<file path="src/rtl/load_store_unit_if.sv">
// CPU request/response and data-memory beat signals of the load/store unit.
// The unit itself takes the slave view; the driving environment takes master.
interface load_store_unit_if #(
    parameter int AddrWidth = 32,
    parameter int DataWidth = 32
);
    logic                 reqValid;
    logic                 reqReady;
    logic                 reqWrite;
    logic [2:0]           func3;
    logic [AddrWidth-1:0] addr;
    logic [DataWidth-1:0] writeData;
    logic                 respValid;
    logic                 respError;
    logic [DataWidth-1:0] readData;
    logic                 memReq;
    logic                 memWriteEnable;
    logic [AddrWidth-1:0] memAddr;
    logic [3:0]           memByteEnable;
    logic [DataWidth-1:0] memWriteData;
    logic                 memAck;
    logic [DataWidth-1:0] memReadData;

    modport master (
        output reqValid, reqWrite, func3, addr, writeData,
        output memAck, memReadData,
        input  reqReady, respValid, respError, readData,
        input  memReq, memWriteEnable, memAddr,
        input  memByteEnable, memWriteData
    );

    modport slave (
        input  reqValid, reqWrite, func3, addr, writeData,
        input  memAck, memReadData,
        output reqReady, respValid, respError, readData,
        output memReq, memWriteEnable, memAddr,
        output memByteEnable, memWriteData
    );
endinterface

</file>
<file path="src/rtl/load_store_unit.sv">
// Load/store unit: one CPU access per transaction, split into at most two
// word-aligned memory beats when it crosses a 4-byte boundary.
module load_store_unit #(
    parameter int AddrWidth = 32,
    parameter int DataWidth = 32
) (
    input logic clk,
    input logic rstn,
    load_store_unit_if.slave bus
);
    typedef enum logic [1:0] {IDLE, BEAT0, BEAT1, DONE} state_e;

    state_e               state_q, state_d;
    logic                 write_q, write_d;
    logic [2:0]           f3_q, f3_d;
    logic [1:0]           off_q, off_d;
    logic [3:0]           hiBe_q, hiBe_d;
    logic [DataWidth-1:0] hiWd_q, hiWd_d;
    logic [DataWidth-1:0] lo_q, lo_d;
    logic [AddrWidth-1:0] addr_q, addr_d;
    logic [3:0]           be_q, be_d;
    logic                 we_q, we_d;
    logic [DataWidth-1:0] wd_q, wd_d;
    logic                 rv_q, rv_d;
    logic                 re_q, re_d;
    logic [DataWidth-1:0] rd_q, rd_d;

    logic                   legal;
    logic [3:0]             szMask;
    logic [7:0]             reqMask;
    logic [2*DataWidth-1:0] reqWd;

    function automatic logic [DataWidth-1:0] extend(
        input logic [2:0]             f3,
        input logic [1:0]             off,
        input logic [2*DataWidth-1:0] pair
    );
        logic [2*DataWidth-1:0] sh;
        logic [DataWidth-1:0]   r;
        sh = pair >> {off, 3'b000};
        unique case (f3)
            3'd0:    r = {{24{sh[7]}}, sh[7:0]};
            3'd1:    r = {{16{sh[15]}}, sh[15:0]};
            3'd4:    r = {24'b0, sh[7:0]};
            3'd5:    r = {16'b0, sh[15:0]};
            default: r = sh[DataWidth-1:0];
        endcase
        return r;
    endfunction

    always_comb begin
        if (bus.reqWrite) legal = bus.func3 inside {3'd0, 3'd1, 3'd2};
        else legal = bus.func3 inside {3'd0, 3'd1, 3'd2, 3'd4, 3'd5};
        unique case (bus.func3[1:0])
            2'd0:    szMask = 4'b0001;
            2'd1:    szMask = 4'b0011;
            default: szMask = 4'b1111;
        endcase
        // upper nibble / upper word describe the second beat of a split
        reqMask = {4'b0000, szMask} << bus.addr[1:0];
        reqWd = {{DataWidth{1'b0}}, bus.writeData} << {bus.addr[1:0], 3'b000};
    end

    always_comb begin
        state_d = state_q;
        write_d = write_q;
        f3_d    = f3_q;
        off_d   = off_q;
        hiBe_d  = hiBe_q;
        hiWd_d  = hiWd_q;
        lo_d    = lo_q;
        addr_d  = addr_q;
        be_d    = be_q;
        we_d    = we_q;
        wd_d    = wd_q;
        rv_d    = 1'b0;
        re_d    = 1'b0;
        rd_d    = rd_q;
        unique case (state_q)
            IDLE: begin
                if (bus.reqValid) begin
                    write_d = bus.reqWrite;
                    f3_d    = bus.func3;
                    off_d   = bus.addr[1:0];
                    if (legal) begin
                        addr_d  = {bus.addr[AddrWidth-1:2], 2'b00};
                        be_d    = reqMask[3:0];
                        we_d    = bus.reqWrite;
                        wd_d    = reqWd[DataWidth-1:0];
                        hiBe_d  = reqMask[7:4];
                        hiWd_d  = reqWd[2*DataWidth-1:DataWidth];
                        state_d = BEAT0;
                    end else begin
                        rv_d    = 1'b1;
                        re_d    = 1'b1;
                        state_d = DONE;
                    end
                end
            end
            BEAT0: begin
                if (bus.memAck) begin
                    lo_d = bus.memReadData;
                    if (hiBe_q != 4'b0000) begin
                        addr_d  = addr_q + AddrWidth'(4);
                        be_d    = hiBe_q;
                        wd_d    = hiWd_q;
                        state_d = BEAT1;
                    end else begin
                        rv_d = 1'b1;
                        if (!write_q)
                            rd_d = extend(f3_q, off_q,
                                {{DataWidth{1'b0}}, bus.memReadData});
                        state_d = DONE;
                    end
                end
            end
            BEAT1: begin
                if (bus.memAck) begin
                    rv_d = 1'b1;
                    if (!write_q)
                        rd_d = extend(f3_q, off_q, {bus.memReadData, lo_q});
                    state_d = DONE;
                end
            end
            DONE: state_d = IDLE;
            default: state_d = IDLE;
        endcase
    end

    always_ff @(posedge clk or negedge rstn) begin
        if (!rstn) begin
            state_q <= IDLE;
            write_q <= 1'b0;
            f3_q    <= 3'd0;
            off_q   <= 2'd0;
            hiBe_q  <= 4'd0;
            hiWd_q  <= '0;
            lo_q    <= '0;
            addr_q  <= '0;
            be_q    <= 4'd0;
            we_q    <= 1'b0;
            wd_q    <= '0;
            rv_q    <= 1'b0;
            re_q    <= 1'b0;
            rd_q    <= '0;
        end else begin
            state_q <= state_d;
            write_q <= write_d;
            f3_q    <= f3_d;
            off_q   <= off_d;
            hiBe_q  <= hiBe_d;
            hiWd_q  <= hiWd_d;
            lo_q    <= lo_d;
            addr_q  <= addr_d;
            be_q    <= be_d;
            we_q    <= we_d;
            wd_q    <= wd_d;
            rv_q    <= rv_d;
            re_q    <= re_d;
            rd_q    <= rd_d;
        end
    end

    assign bus.reqReady       = (state_q == IDLE);
    assign bus.memReq         = (state_q == BEAT0) || (state_q == BEAT1);
    assign bus.memAddr        = addr_q;
    assign bus.memByteEnable  = be_q;
    assign bus.memWriteEnable = we_q;
    assign bus.memWriteData   = wd_q;
    assign bus.respValid      = rv_q;
    assign bus.respError      = re_q;
    assign bus.readData       = rd_q;
endmodule
</file>
<file path="src/flat_wrapper.sv">
// flat-port wrapper written by rule: the top's interface ports become plain ports
module load_store_unit_flat 
#(
    parameter int AddrWidth = 32,
    parameter int DataWidth = 32
)
  (clk, rstn, bus_reqValid, bus_reqWrite, bus_func3, bus_addr, bus_writeData, bus_memAck, bus_memReadData, bus_reqReady, bus_respValid, bus_respError, bus_readData, bus_memReq, bus_memWriteEnable, bus_memAddr, bus_memByteEnable, bus_memWriteData);
  load_store_unit_if #(.AddrWidth(AddrWidth), .DataWidth(DataWidth)) bus_i ();
  input logic clk;
  input logic rstn;
  input wire logic [$bits(bus_i.reqValid)-1:0] bus_reqValid;
  input wire logic [$bits(bus_i.reqWrite)-1:0] bus_reqWrite;
  input wire logic [$bits(bus_i.func3)-1:0] bus_func3;
  input wire logic [$bits(bus_i.addr)-1:0] bus_addr;
  input wire logic [$bits(bus_i.writeData)-1:0] bus_writeData;
  input wire logic [$bits(bus_i.memAck)-1:0] bus_memAck;
  input wire logic [$bits(bus_i.memReadData)-1:0] bus_memReadData;
  output wire logic [$bits(bus_i.reqReady)-1:0] bus_reqReady;
  output wire logic [$bits(bus_i.respValid)-1:0] bus_respValid;
  output wire logic [$bits(bus_i.respError)-1:0] bus_respError;
  output wire logic [$bits(bus_i.readData)-1:0] bus_readData;
  output wire logic [$bits(bus_i.memReq)-1:0] bus_memReq;
  output wire logic [$bits(bus_i.memWriteEnable)-1:0] bus_memWriteEnable;
  output wire logic [$bits(bus_i.memAddr)-1:0] bus_memAddr;
  output wire logic [$bits(bus_i.memByteEnable)-1:0] bus_memByteEnable;
  output wire logic [$bits(bus_i.memWriteData)-1:0] bus_memWriteData;
  assign bus_i.reqValid = bus_reqValid;
  assign bus_i.reqWrite = bus_reqWrite;
  assign bus_i.func3 = bus_func3;
  assign bus_i.addr = bus_addr;
  assign bus_i.writeData = bus_writeData;
  assign bus_i.memAck = bus_memAck;
  assign bus_i.memReadData = bus_memReadData;
  assign bus_reqReady = bus_i.reqReady;
  assign bus_respValid = bus_i.respValid;
  assign bus_respError = bus_i.respError;
  assign bus_readData = bus_i.readData;
  assign bus_memReq = bus_i.memReq;
  assign bus_memWriteEnable = bus_i.memWriteEnable;
  assign bus_memAddr = bus_i.memAddr;
  assign bus_memByteEnable = bus_i.memByteEnable;
  assign bus_memWriteData = bus_i.memWriteData;
  load_store_unit #(.AddrWidth(AddrWidth), .DataWidth(DataWidth)) u_core (.clk(clk), .rstn(rstn), .bus(bus_i));
endmodule
</file>
<file path="config.mk">
export PLATFORM = ihp-sg13g2
export DESIGN_NAME = load_store_unit_flat
export DESIGN_NICKNAME = d
export VERILOG_FILES = /design/src/rtl/load_store_unit_if.sv /design/src/rtl/load_store_unit.sv /design/src/flat_wrapper.sv
export SDC_FILE = /design/constraint.sdc
export NUM_CORES = 1
export LEC_CHECK = 0
export BUFFER_PORTS_ARGS = -buffer_cell sg13g2_buf_2
export CAP_MARGIN = 20
export CORE_ASPECT_RATIO = 1.75
export CORE_UTILIZATION = 45
export DETAILED_ROUTE_END_ITERATION = 7
export PLACE_DENSITY_LB_ADDON = 0.1
export SETUP_SLACK_MARGIN = 0.4
export SLEW_MARGIN = 20
export SYNTH_ARGS = -nofsm -noshare
export SYNTH_HDL_FRONTEND = slang
export SYNTH_SLANG_ARGS = --single-unit
</file>
<file path="constraint.sdc">
create_clock -name clk -period 2.1 [get_ports clk]
set_input_delay 0.21 -clock clk [delete_from_list [all_inputs] [get_ports clk]]
set_output_delay 0.21 -clock clk [all_outputs]
set_load 0.01 [all_outputs]
</file>
==> results.md, run 1 <==
* Status: finished, violations left
* Failing checks: fanout limit
* Crit. End Element: flop
* Die width at 184.1 um
* DR vias/cell at 6.695
* Die footprint at 54470 um2
* Dominant cells by area after synthesis: dfrbpq_1 47%, mux2_1 8.1%, mux4_1 7.8%
* Finished Core Util at 56.01%
* Synth warnings at 1
* Switching pwr at 0.004956 W
* Max-fanout violation count at 1
* Routing usage on Metal4 at 1.078%
* R2R setup slack at 0.51 ns
* Crit path launch type: flop
* Maximum clock rate at 0.6294 GHz
* Seq cells post-synth at 168
* Syn Area/Cell at 17.50 um2
* Fin. max-slew vios at 0
* Post-synth top cells: 168 x dfrbpq_1, 142 x nand2_1, 130 x o21ai_1
* GR Layer Usage Metal3 at 14.54%
* Post-Route WL at 44.67 mm
* Mapped Area at 17500 um2
* Metal2 Track Usage GR at 29.21%
* Worst-path clk slew at 0.03 ns
* Sequential share of power at 43.3%
* Final min period at 1.589 ns
* RSZ-0062 raised after global routing: yes
* CTS root buffer: buf_8
* Num tapcells at 0
* Area grow syn2layout at 22.38%
* Ant. Diodes at 0
* Critical path arrival at 1.85 ns
* Antenna violations before repair at 0
* Routability congestion estimate at 0.5563
* Die Ht at 295.9 um
* GRT Overall Usage at 10.83%
* Fin area at 21420 um2
* TNS Setup at 0 ns
* Peak supply drop at 0.007747 V
* Slew margin rel. at 79.79%
* Final antenna-violating net count at 0
* Max_cap viols at 0
* IO Count at 209
* Combinational share of power at 36.0%
* Critical Path Slowest Stage Cell: a221oi_1
* Clock power share at 20.7%
* Largest net degree at the start of global routing at 17
* Synth unique cells at 33
* Sw Share at 30.46%
* Synth top area share at 47.02%
* Clock Latency Late Sink at 0.38 ns
* Final worst path period share at 75.66%
* Global-route wire length before repair at 66.31 mm
* DP Area at 19710 um2
* Crit Path Max Fanout at 8
* Initial DRC count at 637
* Sequential share of the synthesized area at 47.02%
* H-tree Lvls at 5
* Internal at 0.01131 W
* Hold Fails Final Rpt at 0
* Std-Cell Rows at 68
* Synth area leader: dfrbpq_1
* Dominant cell by count in the synthesized netlist: dfrbpq_1
* CTS buffer count at 49
* Share of layout cells above drive strength 1 at 22.67%
* TritonRoute pass-1 iters at 5
* Cells after Synth at 1000
* IO buf count at 206
* CP cell instances: buf_1 > mux2_1 > a21oi_1 > a21o_2 > buf_2 > a221oi_1 > a21o_1
* Vias at 8891
* Worst Skew at 0.01136 ns
* CTS Sinks at 168
* Pwr/cell area at 759.4 nW/um2
* Final #Nets at 1426
* Clock Path Buffers at 3
* Pleak at 1187 nW
* Effective utilization at floorplan at 45.76%
* HP Class: input port to flop
* CTS tree: built
* WL/cell at 33.63 um
* Kind of critical path: flop to flop
* DP HPWL at 35.91 mm
* GRT busiest layer: Metal2
* Slowest stage delay, CP at 0.28 ns
* Synth Flop Type: dfrbpq_1
* Congestion Overflow GR at 0
* Worst Tran Pin Value at 0.5067 ns
* # DRC at 0
* Setup violations, final at 0
* Core Area at 38250 um2
* Vias in the first global route at 8887
* CP required at 2.36 ns
state kept, by name, summed over array words and instances, names as in the netlist:
register	cells
u_core.bus.memAddr	30
u_core.bus.memByteEnable	4
u_core.bus.memWriteData	32
u_core.bus.memWriteEnable	1
u_core.bus.readData	32
u_core.bus.respError	1
u_core.bus.respValid	1
u_core.f3_q	3
u_core.hiBe_q	3
u_core.hiWd_q	24
u_core.lo_q	32
u_core.off_q	2
u_core.state_q	2
u_core.write_q	1
metal layers:
| layer | up-vias | wire (um) |
|---|---|---|
| Metal5 | - | 17 |
| Metal4 | 3 | 2584 |
| Metal3 | 284 | 17360 |
| Metal2 | 4162 | 24710 |
| Metal1 | 4442 | - |
placed cells by master (no fill, tap or decap), types with 3 or more instances in the layout:
cell / synthesis / layout
dfrbpq_1: 168 / 168
nand3_1: 17 / 17
or2_1: 12 / 11
nand2_1: 142 / 142
buf_1: 66 / 126
and2_1: 5 / 4
nor2b_1: 14 / 13
mux2_1: 78 / 78
and3_1: 3 / 3
nor2_1: 29 / 29
nor4_2: 2 / 6
nand2b_1: 27 / 27
a22oi_1: 49 / 49
buf_16: 0 / 16
nand4_1: 18 / 18
or3_1: 4 / 3
nor3_1: 14 / 12
inv_1: 29 / 37
buf_8: 4 / 34
nor4_1: 11 / 7
buf_2: 19 / 234
o21ai_1: 130 / 130
mux4_1: 36 / 36
a21o_1: 32 / 31
a21oi_1: 61 / 60
a221oi_1: 18 / 18
stage by stage:
step	hold WS (ns)	std cells	worst slack, ns	power [W]
final	0.03319	1328	0.5112	0.01627
after global routing	0.004586	1328	0.3990	0.01714
after CTS	0.002138	1322	0.4282	0.01624
after detailed placement	0.2748	1265	0.3467	0.01284
after global placement	0.2713	1265	0.3914	0.01280
after floorplan	0.2631	1001	0.6471	0.01075
path summary, 6_finish.rpt:
kind / startpoint / to / cells after the start
hold reg to reg: u_core.bus.readData[6] / u_core.bus.readData[6] / 2
max in group asynchronous: rstn / u_core.bus.memWriteEnable / 4
min in group asynchronous: rstn / u_core.bus.readData[21] / 2
setup / recovery: u_core.off_q[1] / u_core.bus.readData[31] / 7
hold / removal: bus_writeData[30] / u_core.hiWd_q[22] / 3
setup reg to reg: u_core.off_q[1] / u_core.bus.readData[31] / 7
final cells by class:
cell class,instances,area [um2]
clock buffers,49,1504
tie cells,2,14.52
fillers,2114,16830
multi-input cells,708,8372
inverters,30,165.1
clock inverters,8,43.55
repair buffers,363,3092
flip-flops and latches,168,8230
power by group through the flow:
stage | clock, W | sequential, W | combinational (W)
after CTS | 0.00339 | 0.00705 | 0.00580
after global routing | 0.00356 | 0.00719 | 0.00639
after detailed placement | 0 | 0.00709 | 0.00575
final | 0.00336 | 0.00704 | 0.00586
after floorplan | 0 | 0.00696 | 0.00379
after global placement | 0 | 0.00706 | 0.00574
timing repair:
item	CTS	global route
hold buffers	0	1
gates resized for setup	6	22
hold endpoints to repair	0	1
setup buffers	0	5
pin swaps	0	5
cloned	0	0
endpoints found under the setup margin	7	44
critical path, delay by kind of cell (launching register included):
family	cells	cell delay [ns]
flops	1	0.24
mux	1	0.20
buf+inv	2	0.31
compound gates	4	0.72
cells by family (layout without fill, tap and decap cells):
family / Yosys count / count (layout) / share of synthesized area [%]
simple gates: 303 / 303 / 14.64
compound gates: 290 / 290 / 16.75
flops: 168 / 168 / 47.02
buf+inv: 123 / 450 / 5.536
mux: 114 / 114 / 15.92
other cells: 1 / 2 / 0.04147
xor+xnor: 1 / 1 / 0.08294
No activity file was read; power rests on OpenSTA's default activity.
==> inputs of run 2 (changes only) <==
==> constraint.sdc (replaced) <==
create_clock -name clk -period 1.56 [get_ports clk]
set_input_delay 0.156 -clock clk [delete_from_list [all_inputs] [get_ports clk]]
set_output_delay 0.156 -clock clk [all_outputs]
set_load 0.01 [all_outputs]
==> results.md, run 2 (same netlist as run 1, synthesis figures left out) <==
* CTS buffer count at 49 (unchanged)
* DR vias/cell at 6.415 (-4.2%)
* CTS Sinks at 168 (unchanged)
* CTS root buffer: buf_8
* Worst Tran Pin Value at 0.4219 ns (-0.08479 ns)
* Largest net degree at the start of global routing at 17 (unchanged)
* Post-Route WL at 46.73 mm (+4.6%)
* Std-Cell Rows at 68 (unchanged)
* Pleak at 1031 nW (-13%)
* GR Layer Usage Metal3 at 14.91% (+0.37 points)
* DP HPWL at 35.37 mm (-1.5%)
* Ant. Diodes at 0 (unchanged)
* Crit. End Element: flop
* Critical path arrival at 1.65 ns (-0.20 ns)
* Worst-path clk slew at 0.03 ns (about the same)
* Slew margin rel. at 83.17% (+3.4 points)
* Die Ht at 295.9 um (unchanged)
* Crit path launch type: flop
* Clock Latency Late Sink at 0.38 ns (about the same)
* Status: finished, violations left
* Die footprint at 54470 um2 (unchanged)
* Routability congestion estimate at 0.5606 (+0.77%)
* Initial DRC count at 625 (-1.9%)
* Failing checks: fanout limit
* Maximum clock rate at 0.7203 GHz (+14%)
* CP cell instances: mux2_2 > a221oi_1 > or4_1 > and2_2 > buf_1 > a221oi_1 > a21o_1
* Final antenna-violating net count at 0 (unchanged)
* Antenna violations before repair at 0 (unchanged)
* Slowest stage delay, CP at 0.23 ns (-0.05 ns)
* Max-fanout violation count at 1 (unchanged)
* Routing usage on Metal4 at 0.9185% (-0.16 points)
* Num tapcells at 0 (unchanged)
* Worst Skew at 0.005198 ns (-0.006162 ns)
* Peak supply drop at 0.01334 V (+72%)
* TritonRoute pass-1 iters at 4 (-1)
* H-tree Lvls at 5 (unchanged)
* Most frequent cells in the layout: 257 x buf_2, 152 x dfrbpq_1, 130 x o21ai_1, 130 x buf_1, 107 x nand2_1
* Effective utilization at floorplan at 45.76% (unchanged)
* Vias at 9597 (+7.9%)
* Share of layout cells above drive strength 1 at 34.22% (+12 points)
* WL/cell at 31.24 um (-7.1%)
* Metal2 Track Usage GR at 30.59% (+1.4 points)
* Max_cap viols at 0 (unchanged)
* Clock Path Buffers at 3 (unchanged)
* GRT busiest layer: Metal2
* HP Class: input port to flop
* Critical Path Slowest Stage Cell: dfrbpq_2
* Vias in the first global route at 9541 (+7.4%)
* Global-route wire length before repair at 69.54 mm (+4.9%)
* Dpl cells at 1296 (+2.5%)
* IO Count at 209 (unchanged)
* GRT Overall Usage at 11.20% (+0.38 points)
* IO buf count at 206 (unchanged)
* Kind of critical path: flop to flop
* Crit Path Max Fanout at 8 (unchanged)
* CP required at 1.82 ns (-0.54 ns)
* Final min period at 1.388 ns (-0.2006 ns)
* Hold Fails Final Rpt at 0 (unchanged)
* Die width at 184.1 um (unchanged)
* Finished Layout Cells at 1496 (+13%)
* Final #Nets at 1594 (+12%)
* # DRC at 0 (unchanged)
* Crit-path most repeated cell: a221oi_1
* Core Area at 38250 um2 (unchanged)
* Congestion Overflow GR at 0 (unchanged)
* Fillers at 1800 (-15%)
* Setup violations, final at 0 (unchanged)
* RSZ-0062 raised after global routing: yes
* Area grow syn2layout at 46.26%
* Pwr/cell area at 993.1 nW/um2 (+31%)
* Fin. max-slew vios at 0 (unchanged)
* Commonest non-fill, non-tap cell in the layout: buf_2
* Final worst path period share at 88.99% (+13 points)
* CTS tree: built
* Finished Core Util at 66.94% (+11 points)
[run 2: layout make-up]
type | count | area, um2 | share of cell area (%)
Tie cell | 2 | 14.52 | 0.05670
Multi-Input combinational cell | 708 | 8754 | 34.20
Timing Repair Buffer | 531 | 6858 | 26.79
Clock inverter | 8 | 43.55 | 0.1701
Clock buffer | 49 | 1504 | 5.875
Inverter | 30 | 166.9 | 0.6520
Sequential cell | 168 | 8259 | 32.26
[run 2: worst max-delay path: cells and delay by family, from the launching register on]
family	cells	cell delay [ns]
AOI/OAI and AO/OA	3	0.39
buffers and inverters	1	0.10
DFF	1	0.23
muxes	1	0.23
and+or+nand+nor	2	0.33
[run 2: report_power, final]
part / switching, W / internal (W)
registers: 0.000925 / 0.00856
clock network: 0.00144 / 0.00306
logic: 0.00505 / 0.00639
[run 2: per-stage QoR]
stage | power [W] | instance area, um2 | setup WS [ns] | hold slack (ns) | setup TNS [ns]
after global placement | 0.01746 | 20180 | -0.02743 | 0.2714 | -0.03232
after detailed placement | 0.01753 | 20180 | -0.05851 | 0.2742 | -0.1809
after CTS | 0.02432 | 24470 | 0.2021 | 0.00003753 | 0
final | 0.02542 | 25600 | 0.1717 | 0.02434 | 0
after floorplan | 0.01500 | 18040 | 0.1257 | 0.2530 | 0
after global routing | 0.02666 | 25600 | 0.09030 | -0.0001884 | 0
[run 2: what timing repair did]
item | in CTS | in global routing
endpoints found under the hold margin | 42 | 8
gates resized for setup | 236 | 100
pin swaps | 82 | 45
setup buffers | 64 | 30
hold buffers | 41 | 8
setup endpoints to repair | 160 | 161
[run 2: path summary, 6_finish.rpt]
path,from,endpoint,slack (ns),cells past startpoint
max,u_core.off_q[1],u_core.bus.readData[27],0.17,7
min,bus_addr[11],u_core.bus.memAddr[11],0.02,3
max reg2reg,u_core.off_q[1],u_core.bus.readData[27],0.17,7
min reg2reg,u_core.bus.readData[3],u_core.bus.readData[3],0.28,2
max in group asynchronous,rstn,u_core.lo_q[7],0.98,4
min in group asynchronous,rstn,u_core.bus.memAddr[5],0.20,2
[run 2: routing by layer]
metal | wire [um] | share of wire [%]
Metal5 | 17 | 0.036
Metal2 | 26600 | 57
Metal3 | 17670 | 38
Metal4 | 2441 | 5.2
==> inputs of run 3 (changes only) <==
--- a/config.mk
+++ b/config.mk
@@ -8,7 +8,7 @@
 export BUFFER_PORTS_ARGS = -buffer_cell sg13g2_buf_2
 export CAP_MARGIN = 20
 export CORE_ASPECT_RATIO = 1.75
-export CORE_UTILIZATION = 45
+export CORE_UTILIZATION = 55
 export DETAILED_ROUTE_END_ITERATION = 7
 export PLACE_DENSITY_LB_ADDON = 0.1
 export SETUP_SLACK_MARGIN = 0.4
==> results.md, run 3 (same netlist as run 1, synthesis figures left out) <==
* Hold Fails Final Rpt at 0 (unchanged)
* Max-fanout violation count at 1 (unchanged)
* Slowest stage delay, CP at 0.24 ns (about the same)
* TritonRoute pass-1 iters at 5 (+1)
* Metal4 routed WL at 3.612 mm (+48%)
* Die Ht at 271.0 um (-8.4%)
* Vias at 9696 (+1.0%)
* Metal3 routed WL at 17.57 mm (-0.55%)
* Vias in the first global route at 9440 (-1.1%)
* Internal at 0.01801 W (about the same)
* Crit path launch type: flop
* Buf/Inv on CP at 1 (unchanged)
* Critical Path Slowest Stage Cell: or2_2
* Dpl cells at 1290 (-0.46%)
* # DRC at 0 (unchanged)
* Peak supply drop at 0.01699 V (+27%)
* Min-delay src: bus_memReadData[0]
* Clock Latency Late Sink at 0.37 ns (about the same)
* DR vias/cell at 6.605 (+3.0%)
* Pwr Total at 0.02545 W (about the same)
* Sw Share at 29.23% (+0.051 points)
* CTS tree: built
* RSZ-0062 raised after global routing: yes
* Post-Route WL at 45.48 mm (-2.7%)
* H-tree Lvls at 5 (unchanged)
* Slew margin rel. at 85.27% (+2.1 points)
* Congestion Overflow GR at 0 (unchanged)
* GRT Overall Usage at 13.06% (+1.9 points)
* Final #Nets at 1566 (-1.8%)
* Pwr/cell area at 1011 nW/um2 (+1.8%)
* Final antenna-violating net count at 0 (unchanged)
* TNS Setup at 0 ns (unchanged)
* Max_cap viols at 0 (unchanged)
* Kind of critical path: flop to flop
* Std-Cell Rows at 62 (-8.8%)
* Hold endpoint: u_core.lo_q[0]
* CP required at 1.79 ns (-0.03 ns)
* Antenna violations before repair at 0 (unchanged)
* IO Count at 209 (unchanged)
* IO buf count at 206 (unchanged)
* Final worst path period share at 87.78% (-1.2 points)
* Effective utilization at floorplan at 55.57% (+9.8 points)
* Worst Skew at 0.009171 ns (+0.003974 ns)
* Worst Tran Pin Value at 0.3694 ns (-0.05251 ns)
* Clock power share at 17.7% (about the same)
* Die footprint at 46030 um2 (-15%)
* Num tapcells at 0 (unchanged)
* Sequential share of power at 37.2% (about the same)
* Die width at 169.9 um (-7.7%)
* CTS root buffer: buf_8
* Most frequent cells in the layout: 261 x buf_2, 151 x dfrbpq_1, 130 x o21ai_1
* DP HPWL at 33.19 mm (-6.2%)
* Finished Layout Cells at 1468 (-1.9%)
* Combinational share of power at 45.1% (about the same)
* CTS Sinks at 168 (unchanged)
* Status: finished, violations left
* WL/cell at 30.98 um (-0.82%)
* R2R setup slack at 0.19 ns (+0.02 ns)
* Final min period at 1.369 ns (-0.01893 ns)
* Global-route wire length before repair at 68.07 mm (-2.1%)
* Crit Path Max Fanout at 8 (unchanged)
* Largest net degree at the start of global routing at 17 (unchanged)
* Critical path's top delay family: simple AND/OR/NAND/NOR gates
* Switching pwr at 0.007438 W (+0.26%)
* Worst-path clk slew at 0.03 ns (about the same)
* CTS buffer count at 49 (unchanged)
* Hold path cells at 2 (-1)
* HP Class: input port to flop
* Initial DRC count at 906 (+45%)
* CP cell instances: nand2b_1 > nor4_2 > o21ai_1 > or2_2 > buf_8 > a21o_2 > o21ai_1
* Maximum clock rate at 0.7303 GHz (+1.4%)
* DRT Metal2 WL at 24.23 mm (-8.9%)
* Core Area at 31500 um2 (-18%)
* Critical path arrival at 1.60 ns (-0.05 ns)
* Fin. max-slew vios at 0 (unchanged)
* Pleak at 655.2 nW (-36%)
* Routability congestion estimate at 0.5582 (-0.43%)
* R2r endpoint: u_core.bus.readData[23]
* Failing checks: fanout limit
* Share of layout cells above drive strength 1 at 35.22% (+0.99 points)
* Area grow syn2layout at 43.82%
* Setup violations, final at 0 (unchanged)
* Crit-path most repeated cell: o21ai_1
* Ant. Diodes at 0 (unchanged)
* Clock Path Buffers at 3 (unchanged)
* RR Startpoint: u_core.state_q[0]
* Crit. End Element: flop
* Reg2reg path depth at 7 (unchanged)
* Commonest non-fill, non-tap cell in the layout: buf_2
[run 3: cell count changes in the layout (fill, tap and decap cells not counted), moves of 8 or more]
cell | before | now
buf_8 | 79 | 89
dlygate4sd3_1 | 49 | 29
nor2_2 | 6 | 14
nor2_1 | 23 | 15
buf_1 | 130 | 114
[run 3: how the worst max path moves through the flow]
| stage | slack, ns | endpoint | cells after the start | from |
|---|---|---|---|---|
| floorplan | 0.13 | u_core.bus.memAddr[21] | 9 | u_core.bus.memAddr[2] |
| global placement | 0.05 | u_core.bus.memAddr[7] | 8 | u_core.state_q[0] |
| detailed placement | 0.008 | u_core.bus.memAddr[9] | 8 | u_core.state_q[0] |
| CTS | 0.24 | u_core.bus.readData[26] | 6 | u_core.off_q[1] |
| global route | 0.07 | u_core.bus.respValid | 14 | u_core.state_q[0] |
| finish | 0.19 | u_core.bus.readData[23] | 7 | u_core.state_q[0] |
[run 3: layer usage]
| metal | share of wire [%] | up-vias | GRT usage, % |
|---|---|---|---|
| Metal1 | - | 4728 | - |
| Metal2 | 53 | 4476 | 35.78 |
| Metal3 | 39 | 488 | 17.54 |
| Metal4 | 7.9 | 4 | 0.9573 |
| Metal5 | 0.13 | - | 0 |
[run 3: worst reg2reg max path, stage by stage, from the launching register on]
cell and delay, ns:
dfrbpq_2 0.20, nand2b_1 0.09, nor4_2 0.15, o21ai_1 0.11, or2_2 0.24, buf_8 0.12
a21o_2 0.20, o21ai_1 0.13
[run 3: final cells by class]
class	instances	area, um2
Clock buffer	49	1504
Clock inverter	8	43.55
Fill cell	1171	6325
Inverter	30	170.6
Multi-Input combinational cell	708	8733
Sequential cell	168	8261
Tie cell	2	14.52
Timing Repair Buffer	503	6447
[run 3: timing repair]
| action | in CTS | in global routing |
|---|---|---|
| hold endpoints to repair | 25 | 5 |
| pin swaps | 85 | 47 |
| hold buffers | 24 | 5 |
| gates resized for setup | 261 | 59 |
| setup buffers | 75 | 17 |
| setup endpoints to repair | 140 | 158 |
[run 3: per-stage QoR]
stage	worst slack [ns]	hold WS (ns)	utilization, %	area (um2)
CTS	0.2435	0.0002331	78.03	24580
finish	0.1907	0.02546	79.92	25170
global placement	0.04962	0.2707	64.27	20240
global route	0.07142	-0.001789	79.92	25170
floorplan	0.1257	0.2530	-	18040
detailed placement	0.007580	0.2739	64.29	20250
[run 3: power by group through the flow]
stage	combinational [W]	sequential [W]	clock, W
6_report	0.0115	0.00947	0.00451
5_1_grt	0.0123	0.00963	0.00473
4_1_cts	0.0108	0.00945	0.00453
3_5_place_dp	0.00808	0.00946	0
3_3_place_gp	0.00799	0.00943	0
2_1_floorplan	0.00561	0.00939	0
